The PDK used here is ASAP7 with modified .lib files: the timing, capacitance and power values were changed, while the .lef, .gds and wire RC files are unchanged. All results below are for the modified .lib, and differ from what the original PDK gives.

[src/rtl/tt_um_karthik_serial_subtractor.sv]
// Bit-serial subtractor (A-B mod 2^WIDTH, LSB first) with registered borrow chain, Tiny Tapeout wrapper.
// Optional SERIAL_ADD_MODE_EN: ui_in[4] sampled with start selects serial add (1) or subtract (0) per word.
module tt_um_karthik_serial_subtractor #(
  parameter int WIDTH = 8
) (
  input  logic       clk,
  input  logic       rst_n,
  input  logic       ena,
  input  logic [7:0] ui_in,
  output logic [7:0] uo_out,
  input  logic [7:0] uio_in,
  output logic [7:0] uio_out,
  output logic [7:0] uio_oe
);

  typedef enum logic [1:0] {IDLE, SHIFT, DONE} state_t;

  state_t           state;
  logic             diff_q;
  logic             borrow_q;
  logic             done_q;
  logic             busy_q;
  logic             result_valid;
  logic [3:0]       count;
  logic [WIDTH-1:0] shreg;
  logic [7:0]       result;
`ifdef SERIAL_ADD_MODE_EN
  logic             mode_q;
`endif

  logic             a_bit;
  logic             b_bit;
  logic             start;
  logic             bit_vld;
  logic             accept;
  logic             bin;
  logic             mode_cur;
  logic             d;
  logic             bout;
  logic             last;
  logic [3:0]       bit_idx;
  logic [3:0]       new_count;
  logic [WIDTH-1:0] next_word;

  logic unused_ok;
  assign unused_ok = &{1'b0, ena, uio_in, ui_in[7:4]};

  assign a_bit   = ui_in[0];
  assign b_bit   = ui_in[1];
  assign start   = ui_in[2];
  assign bit_vld = ui_in[3];

  // A start bit always begins a fresh word: bin forced to 0 and partial bits dropped.
  always_comb begin
    accept    = bit_vld && (start || (state == SHIFT));
    bin       = start ? 1'b0 : borrow_q;
    bit_idx   = start ? 4'd0 : count;
    new_count = bit_idx + 4'd1;
    last      = (new_count == 4'(WIDTH));
`ifdef SERIAL_ADD_MODE_EN
    mode_cur  = start ? ui_in[4] : mode_q;
`else
    mode_cur  = 1'b0;
`endif
    d = a_bit ^ b_bit ^ bin;
    if (mode_cur)
      bout = (a_bit & b_bit) | (bin & (a_bit ^ b_bit));
    else
      bout = (~a_bit & b_bit) | (~(a_bit ^ b_bit) & bin);
    next_word = start ? '0 : shreg;
    for (int i = 0; i < WIDTH; i++) begin
      if (bit_idx == 4'(i)) next_word[i] = d;
    end
  end

  always_ff @(posedge clk) begin
    if (!rst_n) begin
      state        <= IDLE;
      diff_q       <= 1'b0;
      borrow_q     <= 1'b0;
      done_q       <= 1'b0;
      busy_q       <= 1'b0;
      count        <= 4'd0;
      shreg        <= '0;
      result       <= 8'h00;
      result_valid <= 1'b0;
`ifdef SERIAL_ADD_MODE_EN
      mode_q       <= 1'b0;
`endif
    end else begin
      done_q <= 1'b0;
      busy_q <= 1'b0;
      if (accept) begin
        diff_q   <= d;
        borrow_q <= bout;
        count    <= new_count;
        shreg    <= next_word;
`ifdef SERIAL_ADD_MODE_EN
        mode_q   <= mode_cur;
`endif
        if (last) begin
          state        <= DONE;
          done_q       <= 1'b1;
          result       <= 8'(next_word);
          result_valid <= 1'b1;
        end else begin
          state  <= SHIFT;
          busy_q <= 1'b1;
        end
      end else if (state == SHIFT) begin
        // Gap in the bit stream: everything holds.
        busy_q <= 1'b1;
      end else begin
        state <= IDLE;
        count <= 4'd0;
      end
    end
  end

  assign uo_out  = {count, busy_q, done_q, borrow_q, diff_q};
  assign uio_out = result;
  assign uio_oe  = {8{result_valid}};

endmodule

[config.mk]
export PLATFORM = asap7
export DESIGN_NAME = tt_um_karthik_serial_subtractor
export DESIGN_NICKNAME = d
export VERILOG_FILES = /design/src/rtl/tt_um_karthik_serial_subtractor.sv
export SDC_FILE = /design/constraint.sdc
export NUM_CORES = 1
export LEC_CHECK = 0
export ABC_AREA = 1
export ABC_CLOCK_PERIOD_IN_PS = 290
export BC_NLDM_LIB_FILES = /design/modified/asap7sc7p5t_AO_RVT_FF_nldm_211120.lib /design/modified/asap7sc7p5t_INVBUF_RVT_FF_nldm_220122.lib /design/modified/asap7sc7p5t_OA_RVT_FF_nldm_211120.lib /design/modified/asap7sc7p5t_SIMPLE_RVT_FF_nldm_211120.lib /design/modified/asap7sc7p5t_SEQ_RVT_FF_nldm_220123.lib
export BUFFER_PORTS_ARGS = -buffer_cell BUFx3_ASAP7_75t_R
export CAP_MARGIN = 5
export CORE_MARGIN = 1
export CORE_UTILIZATION = 59
export CORNER = BC
export DETAILED_ROUTE_END_ITERATION = 10
export PLACE_DENSITY = 0.87
export REMOVE_ABC_BUFFERS = 1
export SLEW_MARGIN = 20
export SYNTH_ARGS = -nofsm -noshare
export SYNTH_HDL_FRONTEND = slang
export SYNTH_SLANG_ARGS = --single-unit
[constraint.sdc]
# times in ps, capacitances in fF
create_clock -name clk -period 290 [get_ports clk]
set_input_delay 58 -clock clk [delete_from_list [all_inputs] [get_ports clk]]
set_output_delay 58 -clock clk [all_outputs]
set_load 2 [all_outputs]
[asap7_excerpts/config.mk]
# From asap7/config.mk (excerpt)
# The design's config.mk overrides what is set with ?=.
export DONT_USE_CELLS          = *x1p*_ASAP7* *xp*_ASAP7*
export DONT_USE_CELLS          += SDF* ICG*
export IO_PLACER_H             ?= M4
export IO_PLACER_V             ?= M5
export PLACE_DENSITY ?= 0.60
export MIN_ROUTING_LAYER       ?= M2
export MIN_CLK_ROUTING_LAYER   ?= M4
export MAX_ROUTING_LAYER       ?= M7
[asap7_excerpts/tech.lef]
# From asap7/lef/asap7_tech_1x_201209.lef (excerpt)
LAYER M2
  TYPE ROUTING ;
  DIRECTION HORIZONTAL ;
  WIDTH 0.018 ;
  PITCH 0.045 0.036 ;
END M2
LAYER M3
  TYPE ROUTING ;
  DIRECTION VERTICAL ;
  PITCH 0.036 ;
  WIDTH 0.018 ;
END M3
LAYER M4
  TYPE ROUTING ;
  DIRECTION HORIZONTAL ;
  PITCH 0.048 ;
  WIDTH 0.024 ;
END M4
LAYER M5
  TYPE ROUTING ;
  DIRECTION VERTICAL ;
  PITCH 0.048 ;
  WIDTH 0.024 ;
END M5
LAYER M6
  TYPE ROUTING ;
  DIRECTION HORIZONTAL ;
  PITCH 0.064 ;
  WIDTH 0.032 ;
END M6
LAYER M7
  TYPE ROUTING ;
  DIRECTION VERTICAL ;
  PITCH 0.064 ;
  WIDTH 0.032 ;
  TYPE ROUTING ;
  DIRECTION VERTICAL ;
END M7
# From asap7/lef/asap7sc7p5t_28_R_1x_220121a.lef (excerpt)
SITE asap7sc7p5t
  CLASS CORE ;
  SIZE 0.054 BY 0.270 ;
END asap7sc7p5t
[asap7_excerpts/setRC.tcl]
# From asap7/setRC.tcl (excerpt)
# kohm/um and fF/um, for estimates until the routed wires are extracted.
set_layer_rc -layer M2 -resistance 4.62311E-02 -capacitance 1.84542E-01
set_layer_rc -layer M3 -resistance 3.63251E-02 -capacitance 1.53955E-01
set_layer_rc -layer M4 -resistance 2.03083E-02 -capacitance 1.89434E-01
set_layer_rc -layer M5 -resistance 1.93005E-02 -capacitance 1.71593E-01
set_layer_rc -layer M6 -resistance 1.18619E-02 -capacitance 1.76146E-01
set_layer_rc -layer M7 -resistance 1.25311E-02 -capacitance 1.47030E-01
set_wire_rc -signal -resistance 3.23151E-02 -capacitance 1.73323E-01
set_wire_rc -clock -resistance 5.13971E-02 -capacitance 1.44549E-01
[asap7_excerpts/modified/cells.lib]
/* Modified .lib (not the original ASAP7 values) */
/* Excerpt of the modified library that the flow read. Cells: for some kinds of gate, the type with
   the most instances after synthesis. It also covers part of the worst setup path after synthesis.
   Delay tables are given for some arcs of that path, cut to the rows and columns near its slews and
   loads. Of an arc's conditions, only those that set its delay on the path are kept. The other
   tables are samples, cut to their first index points. Units and nominal conditions, the same in
   each file, are given once. Other cells, attributes and tables are omitted. */
/* /design/modified/asap7sc7p5t_AO_RVT_FF_nldm_211120.lib (modified) */
library (asap7sc7p5t_AO_RVT_FF_nldm_211120) {
  delay_model : table_lookup;
  capacitive_load_unit (1,ff);
  leakage_power_unit : "1pW";
  time_unit : "1ps";
  voltage_unit : "1V";
  input_threshold_pct_fall : 50;
  input_threshold_pct_rise : 50;
  nom_voltage : 0.77;
  output_threshold_pct_fall : 50;
  output_threshold_pct_rise : 50;
  slew_lower_threshold_pct_fall : 10;
  slew_lower_threshold_pct_rise : 10;
  slew_upper_threshold_pct_fall : 90;
  slew_upper_threshold_pct_rise : 90;
  lu_table_template (delay_template_7x7_x1) {
    variable_1 : input_net_transition;
    variable_2 : total_output_net_capacitance;
  }
  power_lut_template (power_template_7x7_x1) {
    variable_1 : input_transition_time;
    variable_2 : total_output_net_capacitance;
  }
  cell (AOI21x1_ASAP7_75t_R) {
    area : 0.11664;
    leakage_power () {
      value : 148.658;
    }
    pin (Y) {
      direction : output;
      function : "(!A1 * !B) + (!A2 * !B)";
      max_capacitance : 23.04;
      timing () {
        related_pin : "A1";
        timing_sense : negative_unate;
        timing_type : combinational;
        cell_rise (delay_template_7x7_x1) {
          index_1 ("40, 80, 160");
          index_2 ("0.72, 1.44, 2.88, 5.76");
          values ( \
            "9.27744, 11.5328, 15.4752, 22.1905", \
            "11.7734, 14.6381, 19.5724, 27.6538", \
            "15.5583, 19.3239, 25.5191, 35.6071" \
          );
        }
      }
      internal_power () {
        related_pin : "B";
        when : "(!A1 * !A2)";
        rise_power (power_template_7x7_x1) {
          index_1 ("5, 10, 20");
          index_2 ("0.36, 0.72");
          values ( \
            "0.240352, 0.243891", \
            "0.236307, 0.23827", \
            "0.239448, 0.240151" \
          );
        }
      }
    }
    pin (A1) {
      direction : input;
      capacitance : 1.01663;
    }
    pin (A2) {
      direction : input;
      capacitance : 0.893611;
    }
    pin (B) {
      direction : input;
      capacitance : 1.01813;
    }
  }
}
/* /design/modified/asap7sc7p5t_INVBUF_RVT_FF_nldm_220122.lib (modified) */
library (asap7sc7p5t_INVBUF_RVT_FF_nldm_211120) {
  lu_table_template (delay_template_7x7_x1) {
    variable_1 : input_net_transition;
    variable_2 : total_output_net_capacitance;
  }
  cell (BUFx2_ASAP7_75t_R) {
    area : 0.0729;
    leakage_power () {
      value : 126.989;
    }
    pin (Y) {
      direction : output;
      function : "A";
      max_capacitance : 92.16;
    }
    pin (A) {
      direction : input;
      capacitance : 0.628976;
    }
  }
  cell (BUFx8_ASAP7_75t_R) {
    area : 0.17496;
    pin (Y) {
      direction : output;
      function : "A";
      max_capacitance : 368.64;
      timing () {
        related_pin : "A";
        timing_sense : positive_unate;
        timing_type : combinational;
        cell_fall (delay_template_7x7_x1) {
          index_1 ("5, 10, 20, 40");
          index_2 ("5.76, 11.52");
          values ( \
            "17.7434, 20.3034", \
            "19.3445, 21.8993", \
            "22.7631, 25.3082", \
            "28.7263, 31.3316" \
          );
        }
      }
    }
    pin (A) {
      direction : input;
      capacitance : 1.02264;
    }
  }
  cell (INVx1_ASAP7_75t_R) {
    area : 0.04374;
    leakage_power () {
      value : 53.1644;
    }
    pin (Y) {
      direction : output;
      function : "!A";
      max_capacitance : 46.08;
      timing () {
        related_pin : "A";
        timing_sense : negative_unate;
        timing_type : combinational;
        cell_fall (delay_template_7x7_x1) {
          index_1 ("10, 20, 40");
          index_2 ("5.76, 11.52");
          values ( \
            "22.8277, 39.6947", \
            "26.9865, 43.733", \
            "34.6074, 51.9518" \
          );
        }
      }
    }
    pin (A) {
      direction : input;
      capacitance : 0.642693;
    }
  }
}
/* /design/modified/asap7sc7p5t_OA_RVT_FF_nldm_211120.lib (modified) */
library (asap7sc7p5t_OA_RVT_FF_nldm_211120) {
  lu_table_template (delay_template_7x7_x1) {
    variable_1 : input_net_transition;
    variable_2 : total_output_net_capacitance;
  }
  cell (OAI21x1_ASAP7_75t_R) {
    area : 0.11664;
    leakage_power () {
      value : 86.9959;
    }
    pin (Y) {
      direction : output;
      function : "(!A1 * !A2) + (!B)";
      max_capacitance : 46.08;
      timing () {
        related_pin : "A1";
        timing_sense : negative_unate;
        timing_type : combinational;
        cell_rise (delay_template_7x7_x1) {
          index_1 ("5, 10, 20");
          index_2 ("0.72, 1.44, 2.88");
          values ( \
            "9.37764, 11.7342, 16.2938", \
            "11.2293, 13.5489, 18.1225", \
            "14.3195, 17.1886, 22.0877" \
          );
        }
      }
    }
    pin (A1) {
      direction : input;
      capacitance : 0.9418;
    }
    pin (A2) {
      direction : input;
      capacitance : 0.819979;
    }
    pin (B) {
      direction : input;
      capacitance : 1.04796;
    }
  }
}
/* /design/modified/asap7sc7p5t_SIMPLE_RVT_FF_nldm_211120.lib (modified) */
library (asap7sc7p5t_SIMPLE_RVT_FF_nldm_250407) {
  lu_table_template (delay_template_7x7) {
    variable_1 : input_net_transition;
    variable_2 : total_output_net_capacitance;
  }
  power_lut_template (power_template_7x7) {
    variable_1 : input_transition_time;
    variable_2 : total_output_net_capacitance;
  }
  cell (AND2x2_ASAP7_75t_R) {
    area : 0.08748;
    cell_leakage_power : 107.84;
    leakage_power () {
      value : 107.84;
    }
    pin (Y) {
      direction : output;
      function : "(A * B)";
      max_capacitance : 92.16;
      timing () {
        related_pin : "A";
        timing_sense : positive_unate;
        timing_type : combinational;
        cell_rise (delay_template_7x7) {
          index_1 ("5, 10, 20");
          index_2 ("1.44, 2.88, 5.76");
          values ( \
            "15.8326, 18.5436, 23.2201", \
            "16.8894, 19.5978, 24.2681", \
            "18.7754, 21.4982, 26.1823" \
          );
        }
      }
    }
    pin (A) {
      direction : input;
      capacitance : 0.486353;
    }
    pin (B) {
      direction : input;
      capacitance : 0.496229;
    }
  }
  cell (FAx1_ASAP7_75t_R) {
    area : 0.20412;
    cell_leakage_power : 244.322;
    leakage_power () {
      value : 244.322;
    }
    pin (CON) {
      direction : output;
      function : "(!A * !B) + (!A * !CI) + (!B * !CI)";
      max_capacitance : 46.08;
    }
    pin (SN) {
      direction : output;
      function : "(A * B * !CI) + (A * !B * CI) + (!A * B * CI) + (!A * !B * !CI)";
      max_capacitance : 46.08;
      timing () {
        related_pin : "CI";
        timing_sense : positive_unate;
        timing_type : combinational;
        when : "(A * !B)";
        cell_rise (delay_template_7x7) {
          index_1 ("10, 20");
          index_2 ("1.44, 2.88, 5.76");
          values ( \
            "31.6567, 47.2241, 78.1552", \
            "34.1697, 49.8697, 80.8521" \
          );
        }
      }
    }
    pin (A) {
      direction : input;
      capacitance : 1.53246;
    }
    pin (B) {
      direction : input;
      capacitance : 1.68148;
    }
    pin (CI) {
      direction : input;
      capacitance : 1.23847;
    }
  }
  cell (NAND2x1_ASAP7_75t_R) {
    area : 0.08748;
    cell_leakage_power : 124.139;
    leakage_power () {
      value : 124.139;
    }
    pin (Y) {
      direction : output;
      function : "(!A) + (!B)";
      max_capacitance : 46.08;
      timing () {
        related_pin : "A";
        timing_sense : negative_unate;
        timing_type : combinational;
        cell_rise (delay_template_7x7) {
          index_1 ("5, 10");
          index_2 ("0.72, 1.44");
          values ( \
            "10.0814, 12.6844", \
            "12.2122, 14.8307" \
          );
        }
      }
    }
    pin (A) {
      direction : input;
      capacitance : 0.949502;
    }
    pin (B) {
      direction : input;
      capacitance : 0.950884;
    }
  }
  cell (NOR2x1_ASAP7_75t_R) {
    area : 0.08748;
    cell_leakage_power : 63.7633;
    leakage_power () {
      value : 63.7633;
    }
    pin (Y) {
      direction : output;
      function : "(!A * !B)";
      max_capacitance : 46.08;
      internal_power () {
        related_pin : "B";
        rise_power (power_template_7x7) {
          index_1 ("5, 10");
          index_2 ("0.72, 1.44");
          values ( \
            "0.565294, 0.578358", \
            "0.550769, 0.561603" \
          );
        }
      }
    }
    pin (A) {
      direction : input;
      capacitance : 0.860658;
    }
    pin (B) {
      direction : input;
      capacitance : 0.87231;
    }
  }
  cell (NOR2x2_ASAP7_75t_R) {
    area : 0.1458;
    pin (Y) {
      direction : output;
      function : "(!A * !B)";
      max_capacitance : 92.16;
      timing () {
        related_pin : "B";
        timing_sense : negative_unate;
        timing_type : combinational;
        cell_rise (delay_template_7x7) {
          index_1 ("10, 20");
          index_2 ("1.44, 2.88");
          values ( \
            "6.5079, 8.33417", \
            "8.05404, 10.4731" \
          );
        }
      }
    }
    pin (A) {
      direction : input;
      capacitance : 1.66556;
    }
    pin (B) {
      direction : input;
      capacitance : 1.759;
    }
  }
  cell (XOR2x2_ASAP7_75t_R) {
    area : 0.16038;
    cell_leakage_power : 198.727;
    leakage_power () {
      value : 198.727;
    }
    pin (Y) {
      direction : output;
      function : "(A * !B) + (!A * B)";
      max_capacitance : 92.16;
      timing () {
        related_pin : "A";
        timing_sense : non_unate;
        timing_type : combinational;
        cell_rise (delay_template_7x7) {
          index_1 ("5, 10");
          index_2 ("1.44, 2.88");
          values ( \
            "23.4709, 26.0977", \
            "24.9618, 27.5928" \
          );
        }
      }
    }
    pin (A) {
      direction : input;
      capacitance : 0.836494;
    }
    pin (B) {
      direction : input;
      capacitance : 0.908662;
    }
  }
}
/* /design/modified/asap7sc7p5t_SEQ_RVT_FF_nldm_220123.lib (modified) */
library (asap7sc7p5t_SEQ_RVT_FF_nldm_220123) {
  lu_table_template (delay_template_7x7) {
    variable_1 : input_net_transition;
    variable_2 : total_output_net_capacitance;
  }
  power_lut_template (passive_power_template_7x1) {
    variable_1 : input_transition_time;
  }
  cell (DFFHQNx1_ASAP7_75t_R) {
    area : 0.2916;
    leakage_power () {
      value : 298.382;
    }
    pin (QN) {
      direction : output;
      function : "IQN";
      max_capacitance : 46.08;
      timing () {
        related_pin : "CLK";
        timing_sense : non_unate;
        timing_type : rising_edge;
        cell_rise (delay_template_7x7) {
          index_1 ("5, 10");
          index_2 ("0.72, 1.44");
          values ( \
            "25.3162, 27.8147", \
            "26.4959, 28.9645" \
          );
        }
      }
    }
    pin (CLK) {
      direction : input;
      capacitance : 0.391508;
      internal_power () {
        when : "(!D * !QN)";
        fall_power (passive_power_template_7x1) {
          index_1 ("5, 10, 20");
          values ( \
            "0.744537, 0.738527, 0.733178" \
          );
        }
      }
    }
    pin (D) {
      direction : input;
      capacitance : 0.466012;
    }
    ff (IQN,IQNN) {
      clocked_on : "CLK";
      next_state : "!D";
    }
  }
}
(results with the modified .lib)
Word-level counts from Yosys, hierarchy flattened
Cells that the tools add are included.
{ "word_totals": {"register_bits": 27, "output_inout_bits": 24, "input_bits": 19} }
{ "op_classes": {"eq_ne": 10, "reduce_logical": 5, "n_bitwise": 7, "muxes": 20, "n_addsub": 1} }
{ "op_table": {"columns": ["op", "count"], "rows": [
  ["== test 4 x 3 -> 1 bit (second input constant)", 4],
  ["2-to-1 mux 1 bit", 13],
  ["2-to-1 mux 4 bit", 3],
  ["== test 4 x 2 -> 1 bit (second input constant)", 2],
  ["2-to-1 mux 8 bit", 1],
  ["2-to-1 mux 2 bit", 3],
  ["adder 4 x 1 -> 4 bit (second input constant)", 1],
  ["== test 4 x 1 -> 1 bit (second input constant)", 1],
  ["== test 4 bit (second input constant)", 1],
  ["logical NOT 4 bit", 1],
  ["AND reduction 2 bit", 2],
  ["bitwise AND 1 bit", 2],
  ["== test 2 x 1 -> 1 bit (second input constant)", 1],
  ["inequality test 2 bit (second input constant)", 1],
  ["NOT 1 bit", 2],
  ["bitwise XOR 1 bit", 2],
  ["logical AND 1 bit", 1],
  ["logical OR 1 bit", 1],
  ["bitwise OR 1 bit", 1]
]} }

Longest topological paths before layout
{ "logic_depth": {"ltp_word": 5, "depth_mapped": 8, "depth_no_buf": 7} }

Least setup slack after synthesis
No wires, ideal clock.
{ "synth_timing": {"path_kind": "input to register", "from": "input port ui_in[2]", "to": "register shreg[1]", "t_required_ps": 278.7, "arrival_time_ps": 202.4, "setup_ps": 11.3, "setup_slack_ps": 76.4, "cell_stages": 8, "path_cell_list": "BUFx6f -> BUFx8 -> NOR2x1 -> FAx1 -> INVx1 -> AOI21x1 -> NOR2x1 -> NOR2x2"} }
{ "synth_between": {"elab_chain_cells": 3, "word_cells_on_any_way": 8, "classes_between": "1 x eq/ne; 4 x mux; 1 x bitwise; 2 x reduce/logical"} }
{ "synth_lines": {"columns": ["item", "line_no", "rtl"], "rows": [
  ["from (decl)", "9", "input logic [7:0] ui_in,"],
  ["2-to-1 mux 1 bit", "56", "bin = start ? 1'b0 : borrow_q;"],
  ["bitwise XOR 1 bit", "65", "d = a_bit ^ b_bit ^ bin;"],
  ["via d", "38", "logic d;"],
  ["2-to-1 mux 1 bit", "72", "if (bit_idx == 4'(i)) next_word[i] = d;"],
  ["to (signal assigned)", "97", "shreg <= next_word;"],
  ["to (decl)", "25", "logic [WIDTH-1:0] shreg;"]
]} }
The timed path passes the listed nets, and every way through them passes these cells.
A chain may end at the register's enable or synchronous reset.

Final worst setup path
{ "layout_timing": {"from": "input port ui_in[2]", "to": "register result[6], in the netlist uio_out[6]"} }
{ "layout_between": {"word_cells_on_any_way": 11, "classes_between": "1 x add/sub; 2 x eq/ne; 4 x mux; 1 x bitwise; 3 x reduce/logical"} }
{ "layout_lines": {"columns": ["item", "line_no", "rtl"], "rows": [
  ["2-to-1 mux 1 bit", "56", null],
  ["bitwise XOR 1 bit", "65", null],
  ["via d", "38", null],
  ["2-to-1 mux 1 bit", "72", null],
  ["to (signal assigned)", "104", "result <= 8'(next_word);"],
  ["to (decl)", "26", "logic [7:0] result;"]
]} }
The timed path passes the listed nets, and every way through them passes these cells.

Cells and area after synthesis, for the excerpt's cell types
{ "synth_cell_usage": {"columns": ["cell", "count", "total_area_um2"], "rows": [
  ["NOR2x1", 39, 3.412],
  ["AOI21x1", 37, 4.316],
  ["DFFHQNx1", 26, 7.582],
  ["INVx1", 22, 0.962],
  ["BUFx2", 15, 1.094],
  ["NOR2x2", 14, 2.041],
  ["NAND2x1", 3, 0.262],
  ["FAx1", 1, 0.204],
  ["BUFx8", 1, 0.175],
  ["XOR2x2", 1, 0.160],
  ["OAI21x1", 1, 0.117],
  ["AND2x2", 1, 0.087],
  ["other types (15)", 34, 4.184],
  ["total", 195, 24.596]
]} }

Slew, load and delay along the worst setup path after synthesis
No wires, ideal clock.
{ "synth_launch": {"path_kind": "input to register", "port_arrival_ps": 58.0} }
{ "synth_path_arcs": {"columns": ["cell", "arc", "edges", "input_slew_ps", "load_cap_fF", "arc_delay_ps", "out_arrival_ps"], "rows": [
  ["BUFx6f", "A -> Y", "fall -> fall", 0.0, 10.85, 13.7, 71.7],
  ["BUFx8", "A -> Y", "fall -> fall", 12.3, 8.04, 21.2, 92.9],
  ["NOR2x1", "B -> Y", "fall -> rise", 10.8, 1.24, 7.8, 100.7],
  ["FAx1", "CI -> SN", "rise -> rise", 10.3, 1.65, 34.0, 134.7],
  ["INVx1", "A -> Y", "rise -> fall", 36.1, 7.57, 38.5, 173.2],
  ["AOI21x1", "A1 -> Y", "fall -> rise", 54.1, 1.77, 13.6, 186.8],
  ["NOR2x1", "B -> Y", "rise -> fall", 17.2, 1.76, 10.1, 196.9],
  ["NOR2x2", "B -> Y", "fall -> rise", 11.5, 0.47, 5.4, 202.4]
]} }
{ "synth_path_end": {"arrival_time_ps": 202.4, "t_required_ps": 278.7, "setup_slack_ps": 76.4} }

(results with the modified .lib)
==> run_results.csv <==
group,metric,value,unit
critical_path,required,325,ps
sta,slew_headroom,0.7684,
clocking,clk_pin_slew_worst_paths,26,ps
floorplanning,io_pins,43,
grt,grt_use_total,0.07001,
drt,drc,0,
synth,netlist_area,24.60,um2
final_layout,nFillCells,205,
drt,wl_m3,196,um
floorplanning,row_count,23,
synth,ys.flop_type,"DFFHQNx1",
sta,tightest_slew,74.10,ps
critical_path,critPathKind,"in2reg",
synth,syn_avg_cell_area,0.1261,um2
drt,ant_nets,0,
min_path,hold_depth,1,
final_layout,syn_to_final_growth,9.842,%
critical_path,r2r_setup_slack,124,ps
sta,drv_slew,0,
drt,wl_m2,125,um
floorplanning,initial_core_util,0.6164,
min_path,hold_start,"diff_q$_SDFFE_PN0P_",
synth,yosysWarnings,1,
sta,skew,2.932,ps
sta,max_clock_freq,5264,MHz
clocking,cts_setup_buffers,0,
power,leakagePower,26.71,nW
critical_path,worstPathMaxFanout,20,
power,vdd_drop_max,2.695,mV
grt,gr-total-overflow,0,
place,place_hpwl,290.6,um
sta,finalSetupTns,0,ps
sta,hold_slack,26.19,ps
drt,wl_m4,19,um
clocking,cts.repair.resized,0,
drt,vias_per_cell,5.764,
grt,grt_pass1_vias,1490,
floorplanning,die_area,71.50,um2
floorplanning,die_y,8.456,um
drt,num_vias,1464,
clocking,cts_tree,"built",
critical_path,critical_path.endpoint_type,"flip-flop",
clocking,clk_path_buf_depth,2,
drt,wl_per_cell,1.421,um
sta,finalSetupViolations,0,
sta,hold_viol,0,
place,gp_congestion,0.4817,
drt,drt_wl_total,361,um
sta,rsz0062_at_grt,"no",
synth,ys_async_sr_fraction,0,
clocking,hold_buffers,0,
final_layout,diodes,0,
place,dpl_cell_area,26.56,um2
synth,synth_cell_types,27,
status,outcome,"finished clean",
critical_path,reg2reg_from,"borrow_q$_SDFFE_PN0P_",
synth,synth_seq_cells,26,
synth,ys_seq_area_frac,0.3082,
place,port_buffers,29,
sta,fin_crit_sh,0.6550,
critical_path,crit-reg2reg-capture,"uio_out[6]$_SDFFE_PN0P_",
drt,dr.pass1.iters,2,
job,maxCapViolCount,0,
floorplanning,die_w,8.456,um
clocking,clkSinkCount,26,
power,power,0.0002523,W
grt,grt_max_degree,27,
synth,postSynthCellCount,195,
critical_path,reg2reg_depth,6,
final_layout,design_area,27.02,um2
final_layout,drive_gt1_frac,0.2981,
power,pwr_density_cell,9337,nW/um2
min_path,hold_end,"diff_q$_SDFFE_PN0P_",
final_layout,nets,229,
clocking,cts-htree-levels,1,
sta,period_minus_slack,190.0,ps
clocking,numCtsBuffers,3,
drt,drt_iter0_drc,35,
grt,grt_pass1_wl,625,um
critical_path,startpoint_type,"input pin",
floorplanning,core-area,39.91,um2
clocking,cts_root_buffer,"BUFx2",
clocking,clk_latency,35,ps
min_path,hp-class,"reg2reg",
critical_path,worstPathArrival,225,ps
placed cells by master (no fill, tap or decap), types with 2 or more instances in the layout:
cell type / Yosys / layout
AOI21x1: 37 / 37
NOR3x1: 2 / 2
BUFx2: 15 / 3
NAND2x2: 2 / 2
BUFx3: 3 / 31
NOR2x2: 14 / 14
INVx1: 22 / 22
AO21x1: 11 / 11
NOR3x2: 2 / 2
DFFHQNx1: 26 / 26
NOR2x1: 39 / 39
NAND2x1: 3 / 3
INVx2: 4 / 4
how the worst max path moves through the flow:
stage                        start                      end  slack (ps)
after floorplan           ui_in[0]  uio_out[1]$_SDFFE_PN0P_         109
after global placement    ui_in[2]  uio_out[6]$_SDFFE_PN0P_          59
after detailed placement  ui_in[2]  uio_out[6]$_SDFFE_PN0P_          55
after CTS                 ui_in[2]  uio_out[6]$_SDFFE_PN0P_          98
after global routing      ui_in[2]  uio_out[6]$_SDFFE_PN0P_          90
final                     ui_in[2]  uio_out[6]$_SDFFE_PN0P_         100
synth_stat cells (2+ instances only):
cell type / count / area share
AO21x1: 11 / 0.039
AOI21x1: 37 / 0.18
BUFx2: 15 / 0.044
BUFx3: 3 / 0.011
BUFx6f: 2 / 0.012
DFFHQNx1: 26 / 0.31
INVx1: 22 / 0.039
INVx2: 4 / 0.0095
NAND2x1: 3 / 0.011
NAND2x2: 2 / 0.012
NOR2x1: 39 / 0.14
NOR2x2: 14 / 0.083
NOR3x1: 2 / 0.013
NOR3x2: 2 / 0.024
worst max-delay path, stage by stage:
cell	delay, ps
BUFx3	26
NOR2x1	14
FAx1	40
INVx1	47
AOI21x1	16
AOI21x1	11
NOR2x2	6
power breakdown:
group | switching, W | internal [W]
Sequential | 0.00000335 | 0.000143
Clock | 0.0000365 | 0.0000296
Combinational | 0.0000266 | 0.0000134
state kept, by name, indices dropped and copies added, names as in the netlist:
register	count
borrow_q	1
busy_q	1
count	4
diff_q	1
done_q	1
result_valid	1
shreg	7
state	2
uio_out	8
stage by stage:
| stage | setup WS, ps | util | instances |
|---|---|---|---|
| finish | 100.0 | 0.6770 | 254 |
| global route | 90.41 | 0.6770 | 254 |
| CTS | 97.70 | 0.6770 | 254 |
| detailed placement | 54.99 | 0.6657 | 250 |
| global placement | 58.68 | 0.6657 | 250 |
| floorplan | 109.1 | - | 173 |
layer usage:
metal	global-route usage	part of all wire	vias to the layer above
M6	0	0	0
M2	0.1359	0.35	761
M7	0	0	-
M4	0.02521	0.053	29
M1	-	-	617
M3	0.1533	0.54	57
M5	0.02520	0.053	0
cells by family after synthesis:
family | Yosys count | synth area share
and+or+nand+nor | 65 | 0.2946
xor gates and xnor gates | 1 | 0.006520
adders and majority gates | 1 | 0.008299
buffers and inverters | 50 | 0.1405
DFF | 26 | 0.3082
AOI/OAI and AO/OA | 52 | 0.2418
area by class of cell:
class,instances,area (um2),share of cell area
Multi-Input combinational cell,119,13.56,0.5019
Sequential cell,26,7.582,0.2806
Timing Repair Buffer,31,2.712,0.1004
Inverter,28,1.371,0.05073
Tap cell,46,1.341,0.04965
Clock buffer,4,0.4520,0.01673
No activity file was read; power rests on OpenSTA's default activity.
